**config.mk**
```make
export PLATFORM = ihp-sg13g2
export DESIGN_NAME = mult_seq_ctrl
export DESIGN_NICKNAME = d
export VERILOG_FILES = /design/src/rtl/mult_seq_ctrl.sv
export SDC_FILE = /design/constraint.sdc
export NUM_CORES = 1
export LEC_CHECK = 0
export CAP_MARGIN = 0
export CORE_AREA = 25 25 101 104
export DETAILED_ROUTE_END_ITERATION = 7
export DIE_AREA = 0 0 126 129
export DONT_BUFFER_PORTS = 1
export GPL_ROUTABILITY_DRIVEN = 1
export PLACE_DENSITY = 0.79
export SLEW_MARGIN = 30
export SYNTH_ARGS = -nofsm -noshare
export SYNTH_HDL_FRONTEND = slang
export SYNTH_SLANG_ARGS = --single-unit
export TNS_END_PERCENT = 30
```
**constraint.sdc**
```tcl
create_clock -name clk -period 2.2 [get_ports clk]
set_input_delay 0.11 -clock clk [delete_from_list [all_inputs] [get_ports clk]]
set_output_delay 0.11 -clock clk [all_outputs]
set_load 0.02 [all_outputs]
```
**src/rtl/mult_seq_ctrl.sv**
```systemverilog
// mult_seq_ctrl
// Sequential 4x4 unsigned multiplier controller. Operands are taken through a
// valid/ready handshake, multiplied by a radix-4 shift-add sequence that
// retires two multiplier bits per STEP cycle, and the 8-bit result is offered
// through a second valid/ready handshake.
//
// Ports
//   clk        rising-edge clock
//   rst_n      asynchronous active-low reset
//   in_valid   operand pair offered
//   in_ready   controller idle and able to accept operands
//   a, b       4-bit unsigned multiplicand / multiplier
//   out_valid  product holds a finished result
//   out_ready  consumer takes the result
//   product    8-bit unsigned a*b (zero while out_valid is low)
//   busy       controller is in the STEP state
//
// Optional feature
//   MULT_ZERO_SKIP_EN  terminate early once the remaining multiplier bits are
//                      all zero (b==0 goes straight from IDLE to DONE).
//                      Products are identical either way; only latency changes.

module mult_seq_ctrl (
  input  logic       clk,
  input  logic       rst_n,
  input  logic       in_valid,
  output logic       in_ready,
  input  logic [3:0] a,
  input  logic [3:0] b,
  output logic       out_valid,
  input  logic       out_ready,
  output logic [7:0] product,
  output logic       busy
);

  typedef enum logic [1:0] {
    IDLE = 2'd0,
    STEP = 2'd1,
    DONE = 2'd2
  } state_t;

  state_t     state;
  state_t     state_next;
  logic [7:0] acc;
  logic [7:0] mcand;
  logic [3:0] mplier;
  logic [1:0] step_cnt;
  logic [7:0] partial;
  logic       accept;
  logic       last_step;

  // Operands are captured only from IDLE; anything offered while a multiply
  // is in flight is simply not seen.
  assign accept = (state == IDLE) && in_valid;

  // Partial product for the current radix-4 digit. The digit is at most 3,
  // so a shift plus one add covers every case without a real multiplier.
  always_comb begin
    partial = 8'd0;
    case (mplier[1:0])
      2'd0:    partial = 8'd0;
      2'd1:    partial = mcand;
      2'd2:    partial = mcand << 1;
      default: partial = (mcand << 1) + mcand;
    endcase
  end

  // The step in progress is the final one either when both digits have been
  // retired or, with zero skipping, when no set multiplier bits remain above
  // the digit being consumed now.
  always_comb begin
`ifdef MULT_ZERO_SKIP_EN
    last_step = (step_cnt == 2'd1) || (mplier[3:2] == 2'b00);
`else
    last_step = (step_cnt == 2'd1);
`endif
  end

  // State register. The async reset drops any operation in flight, so a
  // reset in STEP or DONE never delivers a result.
  always_ff @(posedge clk or negedge rst_n) begin
    if (!rst_n) begin
      state <= IDLE;
    end else begin
      state <= state_next;
    end
  end

  // Next-state logic. DONE waits for the consumer, and returning to IDLE
  // costs one edge before the next operand pair can be taken.
  always_comb begin
    state_next = state;
    case (state)
      IDLE: begin
        if (in_valid) begin
`ifdef MULT_ZERO_SKIP_EN
          state_next = (b == 4'd0) ? DONE : STEP;
`else
          state_next = STEP;
`endif
        end
      end
      STEP: begin
        if (last_step) begin
          state_next = DONE;
        end
      end
      DONE: begin
        if (out_ready) begin
          state_next = IDLE;
        end
      end
      default: state_next = IDLE;
    endcase
  end

  // Datapath. Acceptance loads a fresh copy of the operands so later changes
  // on a/b cannot disturb the running multiply. Each STEP adds the current
  // digit's partial product and shifts both operands by one radix-4 digit.
  // The accumulator cannot overflow because 15*15 fits in 8 bits.
  always_ff @(posedge clk or negedge rst_n) begin
    if (!rst_n) begin
      acc      <= 8'd0;
      mcand    <= 8'd0;
      mplier   <= 4'd0;
      step_cnt <= 2'd0;
    end else if (accept) begin
      acc      <= 8'd0;
      mcand    <= {4'b0000, a};
      mplier   <= b;
      step_cnt <= 2'd0;
    end else if (state == STEP) begin
      acc      <= acc + partial;
      mcand    <= mcand << 2;
      mplier   <= mplier >> 2;
      step_cnt <= step_cnt + 2'd1;
    end
  end

  // Handshake outputs decode straight from the state so they follow the
  // async reset immediately. product is gated so it reads zero unless a
  // finished result is being offered.
  assign in_ready  = (state == IDLE);
  assign busy      = (state == STEP);
  assign out_valid = (state == DONE);
  assign product   = out_valid ? acc : 8'd0;

endmodule

```
==> results of run 1 <==
[cell families (layout without fill, tap and decap cells)]
group                  Yosys count  in the layout  share of synthesized area, %
AND/OR/NAND/NOR                 93             93                         23.55
flip-flops                      24             24                         33.46
XOR/XNOR                         6              6                         2.479
buffers and inverters           44             55                         12.81
AO/OA/AOI/OAI                   81             81                         24.09
multiplexers                     7              7                         3.615
[how the worst max path moves through the flow]
stage	to	slack [ns]
floorplan	acc[7]$_DFFE_PN0P_	0.52
global placement	acc[6]$_DFFE_PN0P_	0.36
detailed placement	acc[6]$_DFFE_PN0P_	0.34
CTS	acc[5]$_DFFE_PN0P_	0.32
global route	acc[7]$_DFFE_PN0P_	0.14
finish	acc[6]$_DFFE_PN0P_	0.29
[flip-flops by register name, indices dropped and copies added (netlist names)]
| register | count |
|---|---|
| step_cnt | 2 |
| mplier | 4 |
| state | 2 |
| acc | 8 |
| mcand | 8 |
[timing repair]
action / CTS / global route
hold buffers: 0 / 1
hold endpoints to repair: 0 / 6
endpoints found under the setup margin: 0 / 0
[power breakdown]
group	total, mW	switching (mW)	internal [mW]
clock network	0.181	0.0966	0.0840
registers	0.981	0.129	0.852
logic	0.919	0.550	0.369
total	2.08	0.776	1.30
[layer usage]
layer | up-vias | share of wire, % | global-route usage (%)
Metal2 | 776 | 56 | 14.49
Metal1 | 926 | - | -
Metal4 | 0 | 1.1 | 0
Metal3 | 19 | 43 | 8.427
Metal5 | - | 0 | 0
[stage by stage]
stage	cells	instance area (um2)
2_1_floorplan	255	3514
3_3_place_gp	260	3382
3_5_place_dp	260	3382
4_1_cts	265	3455
5_1_grt	266	3471
6_report	266	3471
[layout make-up]
class                   count  area [um2]  area share, %
multi-input cells         187        1889          54.42
flip-flops and latches     24        1176          33.87
repair buffers             25       190.5          5.489
inverters                  25       143.3          4.130
clock buffers               5       72.58          2.091
[placed cells by master (no fill, tap or decap), types with 2 or more instances in the layout]
| master | n |
|---|---|
| a21o_1 | 11 |
| a21oi_1 | 18 |
| a221oi_1 | 4 |
| a22oi_1 | 22 |
| and2_1 | 10 |
| buf_1 | 24 |
| buf_4 | 5 |
| dfrbpq_1 | 24 |
| inv_1 | 23 |
| mux2_1 | 7 |
| nand2_1 | 24 |
| nand2b_1 | 11 |
| nand3_1 | 7 |
| nor2_1 | 11 |
| nor2b_1 | 5 |
| nor3_1 | 14 |
| o21ai_1 | 24 |
| or4_1 | 2 |
| xnor2_1 | 6 |
[worst max-delay path, delay by kind of cell, from the launching register on]
family,cells,cell delay (ns)
buffers and inverters,1,0.19
XOR/XNOR,1,0.10
AO/OA/AOI/OAI,5,0.57
flip-flops,1,0.27
AND/OR/NAND/NOR,3,0.49
multiplexers,1,0.18
==> impl_metrics.csv, run 1 <==
group,metric,value,unit
drt,drtIter0Drc,109,
power_and_ir_drop,peakVddDrop,4.074,mV
yosys,synth_largest_area_cell,"dfrbpq_1",
yosys,ys_warn_count,1,
clocking,cts_tree,"done",
clocking,htree_levels,2,
worst_setup_path,startpoint,"mplier[0]$_DFFE_PN0P_",
power_and_ir_drop,power.density,599.4,nW/um2
drt,first_pass_iters,4,
drt,wl_metal2,3430,um
sta,drv_fanout,0,
clocking,cts_setup_buffers,0,
sta,worst_slew_pin_slew,0.4302,ns
floorplanning,core,5697,um2
drt,dr_wl_metal4,66,um
placement,hpwl,4724,um
floorplanning,fp.dieW,126,um
drt,dr_wl_metal3,2678,um
cells_and_area,fillers,319,
flow_run,drv_cap,0,
worst_setup_path,r2r_end,"acc[6]$_DFFE_PN0P_",
floorplanning,nWellTaps,0,
worst_setup_path,critPathMaxFanout,7,
yosys,synthTopCellsByArea,"dfrbpq_1 33%, a22oi_1 6.8%, o21ai_1 6.2%",
power_and_ir_drop,leakagePower,152.6,nW
power_and_ir_drop,finalPower,2.081,mW
clocking,post_cts_resized,0,
cells_and_area,layout.nets,280,
worst_setup_path,cpMaxStageDelayCell,"dfrbpq_1",
drt,drt_wl_total,6175,um
placement,place_ws,0.3410,ns
global_route,antenna_found_initial,0,
sta,fin_crit_sh,86.84,%
worst_setup_path,crit_chain,"buf_1, nand3_1, a21oi_1, or3_2, a21oi_2, o21ai_1, a221oi_1, or4_1, xnor2_1, mux2_1, a21o_1",
floorplanning,start_util,61.69,%
clocking,cts_buffer_depth,2,
yosys,ys.flop_type,"dfrbpq_1",
placement,gp_congestion,0.4898,
sta,grt_setup_unrepaired,"no",
yosys,yosys.cell_types.count,33,
yosys,synth_nets,267,
clocking,clkSinkCount,24,
clocking,clock_latency,0.20,ns
clocking,clock-root-buffer,"buf_4",
worst_setup_path,ff2ff_path_depth,11,
global_route,grt_pass1_wl,10170,um
clocking,numCtsBuffers,5,
cells_and_area,n_antenna_cell,0,
worst_setup_path,r2r_start,"mplier[0]$_DFFE_PN0P_",
drt,wl_per_cell,23.21,um
sta,slew-limit-headroom,82.84,%
cells_and_area,area_delta_synth_final,-1.239,%
floorplanning,row_count,20,
run_status,status,"finished, final reports clean",
floorplanning,top_level_ports,23,
sta,setup_tns,0,ns
worst_setup_path,critPathArrivalTime,2.00,ns
yosys,synth_top_area_share,33.46,%
global_route,first_global_vias,1737,
global_route,grt_max_degree,25,
global_route,grt_remaining_overflow,0,
yosys,synthTopCellsByCount,"24 x dfrbpq_1, 24 x nand2_1, 24 x o21ai_1",
clocking,path_clk_slew,0.05,ns
drt,drc,0,
drt,via_count,1721,
sta,hold_slack,0.008684,ns
cells_and_area,drive_gt1_share,5.263,%
worst_setup_path,path_class,"flip-flop to flip-flop",
worst_setup_path,end_kind,"flip-flop",
floorplanning,die_h,129,um
worst_setup_path,cp-start-kind,"flip-flop",
placement,io_buffers,0,
cells_and_area,final_util,60.92,%
yosys,yosys_register_bits,24,
floorplanning,dieArea,16250,um2
drt,avgViaCountPerCell,6.470,
yosys,syn_inst,255,
worst_setup_path,crit_path_max_incr_delay,0.27,ns
sta,skew,0.007514,ns
sta,max_freq,523.4,MHz
drt,drt.antenna.violating_nets,0,
sta,hold_violations,0,
sta,drv_slew,0,
sta,finalSetupViolCount,0,
yosys,avgSynthCellArea,13.78,um2
sta,setup_ws,0.2894,ns
global_route,grt_usage,5.531,%
yosys,seq_area_frac_synth,33.46,%
worst_setup_path,ff2ff_setup_slack,0.29,ns
worst_setup_path,critPathRequiredTime,2.29,ns
min_path,hp-class,"primary input to async pin",
yosys,synth_area,3514,um2
sta,fin_crit,1.911,ns
(Power assumes the default switching activity.)
==> inputs of run 2 (changes only) <==
- HOLD_SLACK_MARGIN: not set -> 0.15
==> run 2 against run 1 <==
Sequential power about the same. Critical path depth unchanged. Non-clock buffer count increased by 17. Global-route usage increased by 0.12 points. Routed wire length increased by 7.3%. First-iteration DRC count increased by 6.4%. Sequential cell count unchanged. Maximum frequency increased by 0.69%. Sequential share of layout area decreased by 2.2 points. Count of clock-buffer cells in the layout unchanged. Critical path type unchanged.
==> impl_metrics.csv, run 2 (same netlist as run 1, synthesis figures left out) <==
group,metric,value,unit
sta,grt_setup_unrepaired,"no",
sta,hold_violations,0,
worst_setup_path,cpMaxStageDelayCell,"dfrbpq_1",
drt,drc,0,
clocking,clock-root-buffer,"buf_4",
cells_and_area,drive_gt1_share,4.947,%
sta,fin_crit,1.897,ns
cells_and_area,fillers,298,
cells_and_area,layout_commonest_cell,"buf_1",
worst_setup_path,critPathArrivalTime,1.98,ns
worst_setup_path,critPathBufInv,1,
floorplanning,die_h,129,um
clocking,cts_buffer_depth,2,
cells_and_area,multi_input_area,1889,um2
global_route,grt_remaining_overflow,0,
sta,fin_crit_sh,86.25,%
floorplanning,nWellTaps,0,
worst_setup_path,crit_path_max_incr_delay,0.27,ns
cells_and_area,area_delta_synth_final,5.627,%
drt,wl_per_cell,23.42,um
cells_and_area,reg_top3,"acc x8, mcand x8, mplier x4",
sta,finalSetupViolCount,0,
clocking,cts_tree,"done",
worst_setup_path,critPathRequiredTime,2.28,ns
power_and_ir_drop,finalPower,2.134,mW
sta,max_freq,527.0,MHz
floorplanning,top_level_ports,23,
drt,drt.antenna.violating_nets,0,
clocking,path_clk_slew,0.05,ns
sta,worst_slew_pin_slew,0.4488,ns
sta,slew-limit-headroom,82.10,%
cells_and_area,layout.nets,297,
clocking,post_cts_resized,0,
worst_setup_path,end_kind,"flip-flop",
cells_and_area,n_antenna_cell,0,
global_route,grt_usage,5.651,%
drt,first_pass_iters,4,
clocking,clkSinkCount,24,
global_route,antenna_found_initial,0,
clocking,clock_latency,0.19,ns
power_and_ir_drop,leakagePower,143.9,nW
sta,setup_tns,0,ns
min_path,hp-class,"primary input to flip-flop",
floorplanning,fp.dieW,126,um
worst_setup_path,critPathMaxFanout,7,
floorplanning,dieArea,16250,um2
cells_and_area,final_util,65.16,%
global_route,first_global_vias,1764,
power_and_ir_drop,power.density,574.8,nW/um2
sta,drv_fanout,0,
floorplanning,row_count,20,
placement,io_buffers,0,
worst_setup_path,crit_chain,"buf_1, nand3_1, a21oi_1, or3_2, a21oi_2, o21ai_1, a221oi_1, or4_1, o21ai_1, mux2_1, nand3_1",
placement,hpwl,4724,um
worst_setup_path,crit_family,"compound AO/OA/AOI/OAI gates",
power_and_ir_drop,peakVddDrop,4.045,mV
floorplanning,start_util,61.69,%
sta,drv_slew,0,
clocking,htree_levels,2,
worst_setup_path,path_class,"flip-flop to flip-flop",
global_route,grt_pass1_wl,10440,um
flow_run,drv_cap,0,
worst_setup_path,cp-start-kind,"flip-flop",
sta,skew,0.007770,ns
drt,drt_wl_total,6628,um
drt,via_count,1837,
run_status,status,"finished, final reports clean",
floorplanning,core,5697,um2
global_route,grt_max_degree,25,
cells_and_area,final_cell_mix,"28 x buf_1, 24 x o21ai_1, 24 x nand2_1, 24 x dfrbpq_1, 23 x inv_1",
placement,gp_congestion,0.4898,
drt,avgViaCountPerCell,6.491,
cells_and_area,seqCellArea,1176,um2
clocking,numCtsBuffers,5,
drt,drtIter0Drc,116,
[run 2: cell types whose count changed in the layout (fill, tap and decap cells not counted)]
cell	delta
buf_1	+4
dlygate4sd3_1	+13
[run 2: path summary, 6_finish.rpt]
path	start	to	slack, ns	cells after the start
setup / recovery	mplier[0]$_DFFE_PN0P_	acc[7]$_DFFE_PN0P_	0.30	11
hold / removal	in_valid	state[0]$_DFFE_PN0P_	0.23	2
setup reg to reg	mplier[0]$_DFFE_PN0P_	acc[7]$_DFFE_PN0P_	0.30	11
hold reg to reg	step_cnt[1]$_DFFE_PN0P_	step_cnt[1]$_DFFE_PN0P_	0.30	2
max in group asynchronous	rst_n	acc[4]$_DFFE_PN0P_	1.37	3
min in group asynchronous	rst_n	mcand[1]$_DFFE_PN0P_	0.52	2
[run 2: cell type report]
cell class | count | share of cell area (%)
clock buffers | 5 | 1.955
repair buffers | 42 | 11.63
inverters | 25 | 3.861
multi-input cells | 187 | 50.88
flip-flops and latches | 24 | 31.67
[run 2: worst register-to-register path: cells and delay by family (launching register included)]
family | cells | stage delay, ns
compound gates | 5 | 0.62
simple gates | 4 | 0.53
flops | 1 | 0.27
mux | 1 | 0.19
buf+inv | 1 | 0.18
[run 2: stage by stage]
stage	area, um2	instances	hold slack [ns]	worst slack [ns]
finish	3712	283	0.2307	0.3026
floorplan	3514	255	0.2070	0.5151
detailed placement	3382	260	0.2193	0.3410
global route	3712	283	0.2533	0.1428
global placement	3382	260	0.2181	0.3595
CTS	3683	279	0.2259	0.3193
[run 2: routing by layer]
metal	vias to the layer above	track usage (%)	wire, um
Metal5	-	0	0
Metal2	827	15.11	3498
Metal3	53	8.383	2824
Metal1	957	-	-
Metal4	0	0	304
[run 2: where the power goes]
| group | internal (mW) | total [mW] | switching [mW] |
|---|---|---|---|
| Combinational | 0.402 | 0.970 | 0.568 |
| Sequential | 0.852 | 0.983 | 0.131 |
| Clock | 0.0840 | 0.181 | 0.0972 |
| Total | 1.34 | 2.13 | 0.796 |
[run 2: timing repair]
| action | CTS | global route |
|---|---|---|
| setup buffers | 0 | 0 |
| hold buffers | 14 | 0 |
| endpoints found under the hold margin | 33 | 0 |
==> inputs of run 3 (changes only) <==
- MAX_ROUTING_LAYER: not set -> Metal4
- PLACE_DENSITY: 0.79 -> not set
- PLACE_DENSITY_LB_ADDON: not set -> 0.25
==> run 3 against run 2 <==
Total power is 0.46% lower. Largest power group unchanged. Worst setup slack worse by 0.035 ns. Critical path depth stayed put. Non-clock buffer count stayed put. Global-route usage is 2.5 points higher. Clock skew is 0.0023 ns higher. Largest cell class unchanged. Cell count stayed put. First-iteration DRC count is 26% lower.
==> impl_metrics.csv, run 3 (same netlist as run 1, synthesis figures left out) <==
group,metric,value,unit
placement,io_buffers,0,
placement,dp_cells,260,
sta,skew,0.01010,ns
sta,setup_tns,0,ns
sta,drv_fanout,0,
global_route,grt_use_metal4,0.5901,%
placement,place_ws,0.2974,ns
drt,drt.antenna.violating_nets,0,
cells_and_area,fillers,287,
drt,dr_wl_metal3,2759,um
drt,wl_metal2,3406,um
worst_setup_path,end_kind,"flip-flop",
drt,drtIter0Drc,86,
sta,finalSetupViolCount,0,
cells_and_area,multi_input_area,1889,um2
sta,hold_slack,0.2235,ns
drt,via_count,1848,
worst_setup_path,cp-start-kind,"flip-flop",
floorplanning,fp.dieW,126,um
global_route,grt_pass1_wl,10540,um
min_path,hp-class,"primary input to flip-flop",
sta,drv_slew,0,
clocking,cts_buffer_depth,2,
drt,drc,0,
cells_and_area,layout_commonest_cell,"buf_1",
flow_run,drv_cap,0,
drt,dr_wl_metal4,471,um
worst_setup_path,critPathRequiredTime,2.28,ns
worst_setup_path,critPathMaxFanout,8,
clocking,clkSinkCount,24,
global_route,globalRoutemetal3Util,8.339,%
clocking,clock_latency,0.20,ns
cells_and_area,area_delta_synth_final,5.627,%
floorplanning,nWellTaps,0,
power_and_ir_drop,leakagePower,144.3,nW
clocking,htree_levels,2,
power_and_ir_drop,finalPower,2.124,mW
worst_setup_path,critPathArrivalTime,2.01,ns
sta,setup_ws,0.2675,ns
clocking,cts_setup_buffers,0,
global_route,grt_max_degree,25,
global_route,grt_usage,8.116,%
sta,fin_crit,1.933,ns
placement,gp_congestion,0.6039,
floorplanning,die_h,129,um
cells_and_area,layout.cells.non_filler,283,
clocking,path_clk_slew,0.05,ns
global_route,grt.busiest_layer,"Metal2",
cells_and_area,drive_gt1_share,4.947,%
global_route,grt_remaining_overflow,0,
drt,avgViaCountPerCell,6.530,
floorplanning,start_util,61.69,%
cells_and_area,reg_top3,"acc x8, mcand x8, mplier x4",
floorplanning,core,5697,um2
power_and_ir_drop,peakVddDrop,5.551,mV
run_status,status,"finished, final reports clean",
clocking,numCtsBuffers,5,
clocking,cts_tree,"done",
global_route,antenna_found_initial,0,
drt,first_pass_iters,4,
global_route,metal2_usage,15.34,%
cells_and_area,final_util,65.16,%
drt,wl_per_cell,23.45,um
floorplanning,dieArea,16250,um2
cells_and_area,design_area,3712,um2
cells_and_area,layout.nets,297,
floorplanning,top_level_ports,23,
power_and_ir_drop,power.density,572.2,nW/um2
sta,hold_violations,0,
clocking,clock-root-buffer,"buf_4",
cells_and_area,n_antenna_cell,0,
placement,dpl_cell_area,3382,um2
sta,slew-limit-headroom,83.48,%
floorplanning,row_count,20,
sta,max_freq,517.5,MHz
sta,grt_setup_unrepaired,"no",
global_route,first_global_vias,1762,
sta,fin_crit_sh,87.84,%
drt,drt_wl_total,6637,um
cells_and_area,final_cell_mix,"28 x buf_1, 24 x o21ai_1, 24 x nand2_1, 24 x dfrbpq_1, 23 x inv_1",
placement,hpwl,4754,um
worst_setup_path,path_class,"flip-flop to flip-flop",
sta,worst_slew_pin_slew,0.4143,ns
cells_and_area,seqCellArea,1176,um2
[run 3: where the power goes]
part	internal [mW]	switching [mW]
logic	0.402	0.549
registers	0.852	0.143
clock network	0.0839	0.0945
[run 3: cell type report]
type                       instances  area share [%]
clock buffer                       5           1.955
timing repair buffer              42           11.63
inverter                          25           3.861
sequential                        24           31.67
multi-input combinational        187           50.88
[run 3: worst paths after layout]
check                                             start                      end  slack (ns)  depth (start not counted)
worst max-delay path               mcand[1]$_DFFE_PN0P_       acc[6]$_DFFE_PN0P_        0.27                         11
worst min-delay path                           in_valid     state[0]$_DFFE_PN0P_        0.22                          2
worst max register to register     mcand[1]$_DFFE_PN0P_       acc[6]$_DFFE_PN0P_        0.27                         11
worst min register to register  step_cnt[1]$_DFFE_PN0P_  step_cnt[1]$_DFFE_PN0P_        0.30                          2
max in group asynchronous                         rst_n       acc[6]$_DFFE_PN0P_        1.36                          3
min in group asynchronous                         rst_n     mcand[1]$_DFFE_PN0P_        0.53                          2
[run 3: layer usage]
layer / up-vias / share of wire, %
Metal4: 0 / 7.1
Metal2: 825 / 51
Metal1: 957 / -
Metal3: 66 / 42
Metal5: - / 0
[run 3: timing repair]
| item | CTS | global route |
|---|---|---|
| hold buffers | 14 | 0 |
| resized for setup | 0 | 0 |
| endpoints found under the setup margin | 0 | 0 |
| hold endpoints to repair | 33 | 0 |
[run 3: critical path, cell delays in order (launching register included)]
cell and delay (ns):
dfrbpq_1 0.27, buf_1 0.18, and2_1 0.15, o21ai_1 0.08, o21ai_1 0.15, nor2b_1 0.24
nand2_1 0.11, a21oi_1 0.10, or4_1 0.13, xnor2_1 0.11, mux2_1 0.18, a21o_1 0.11
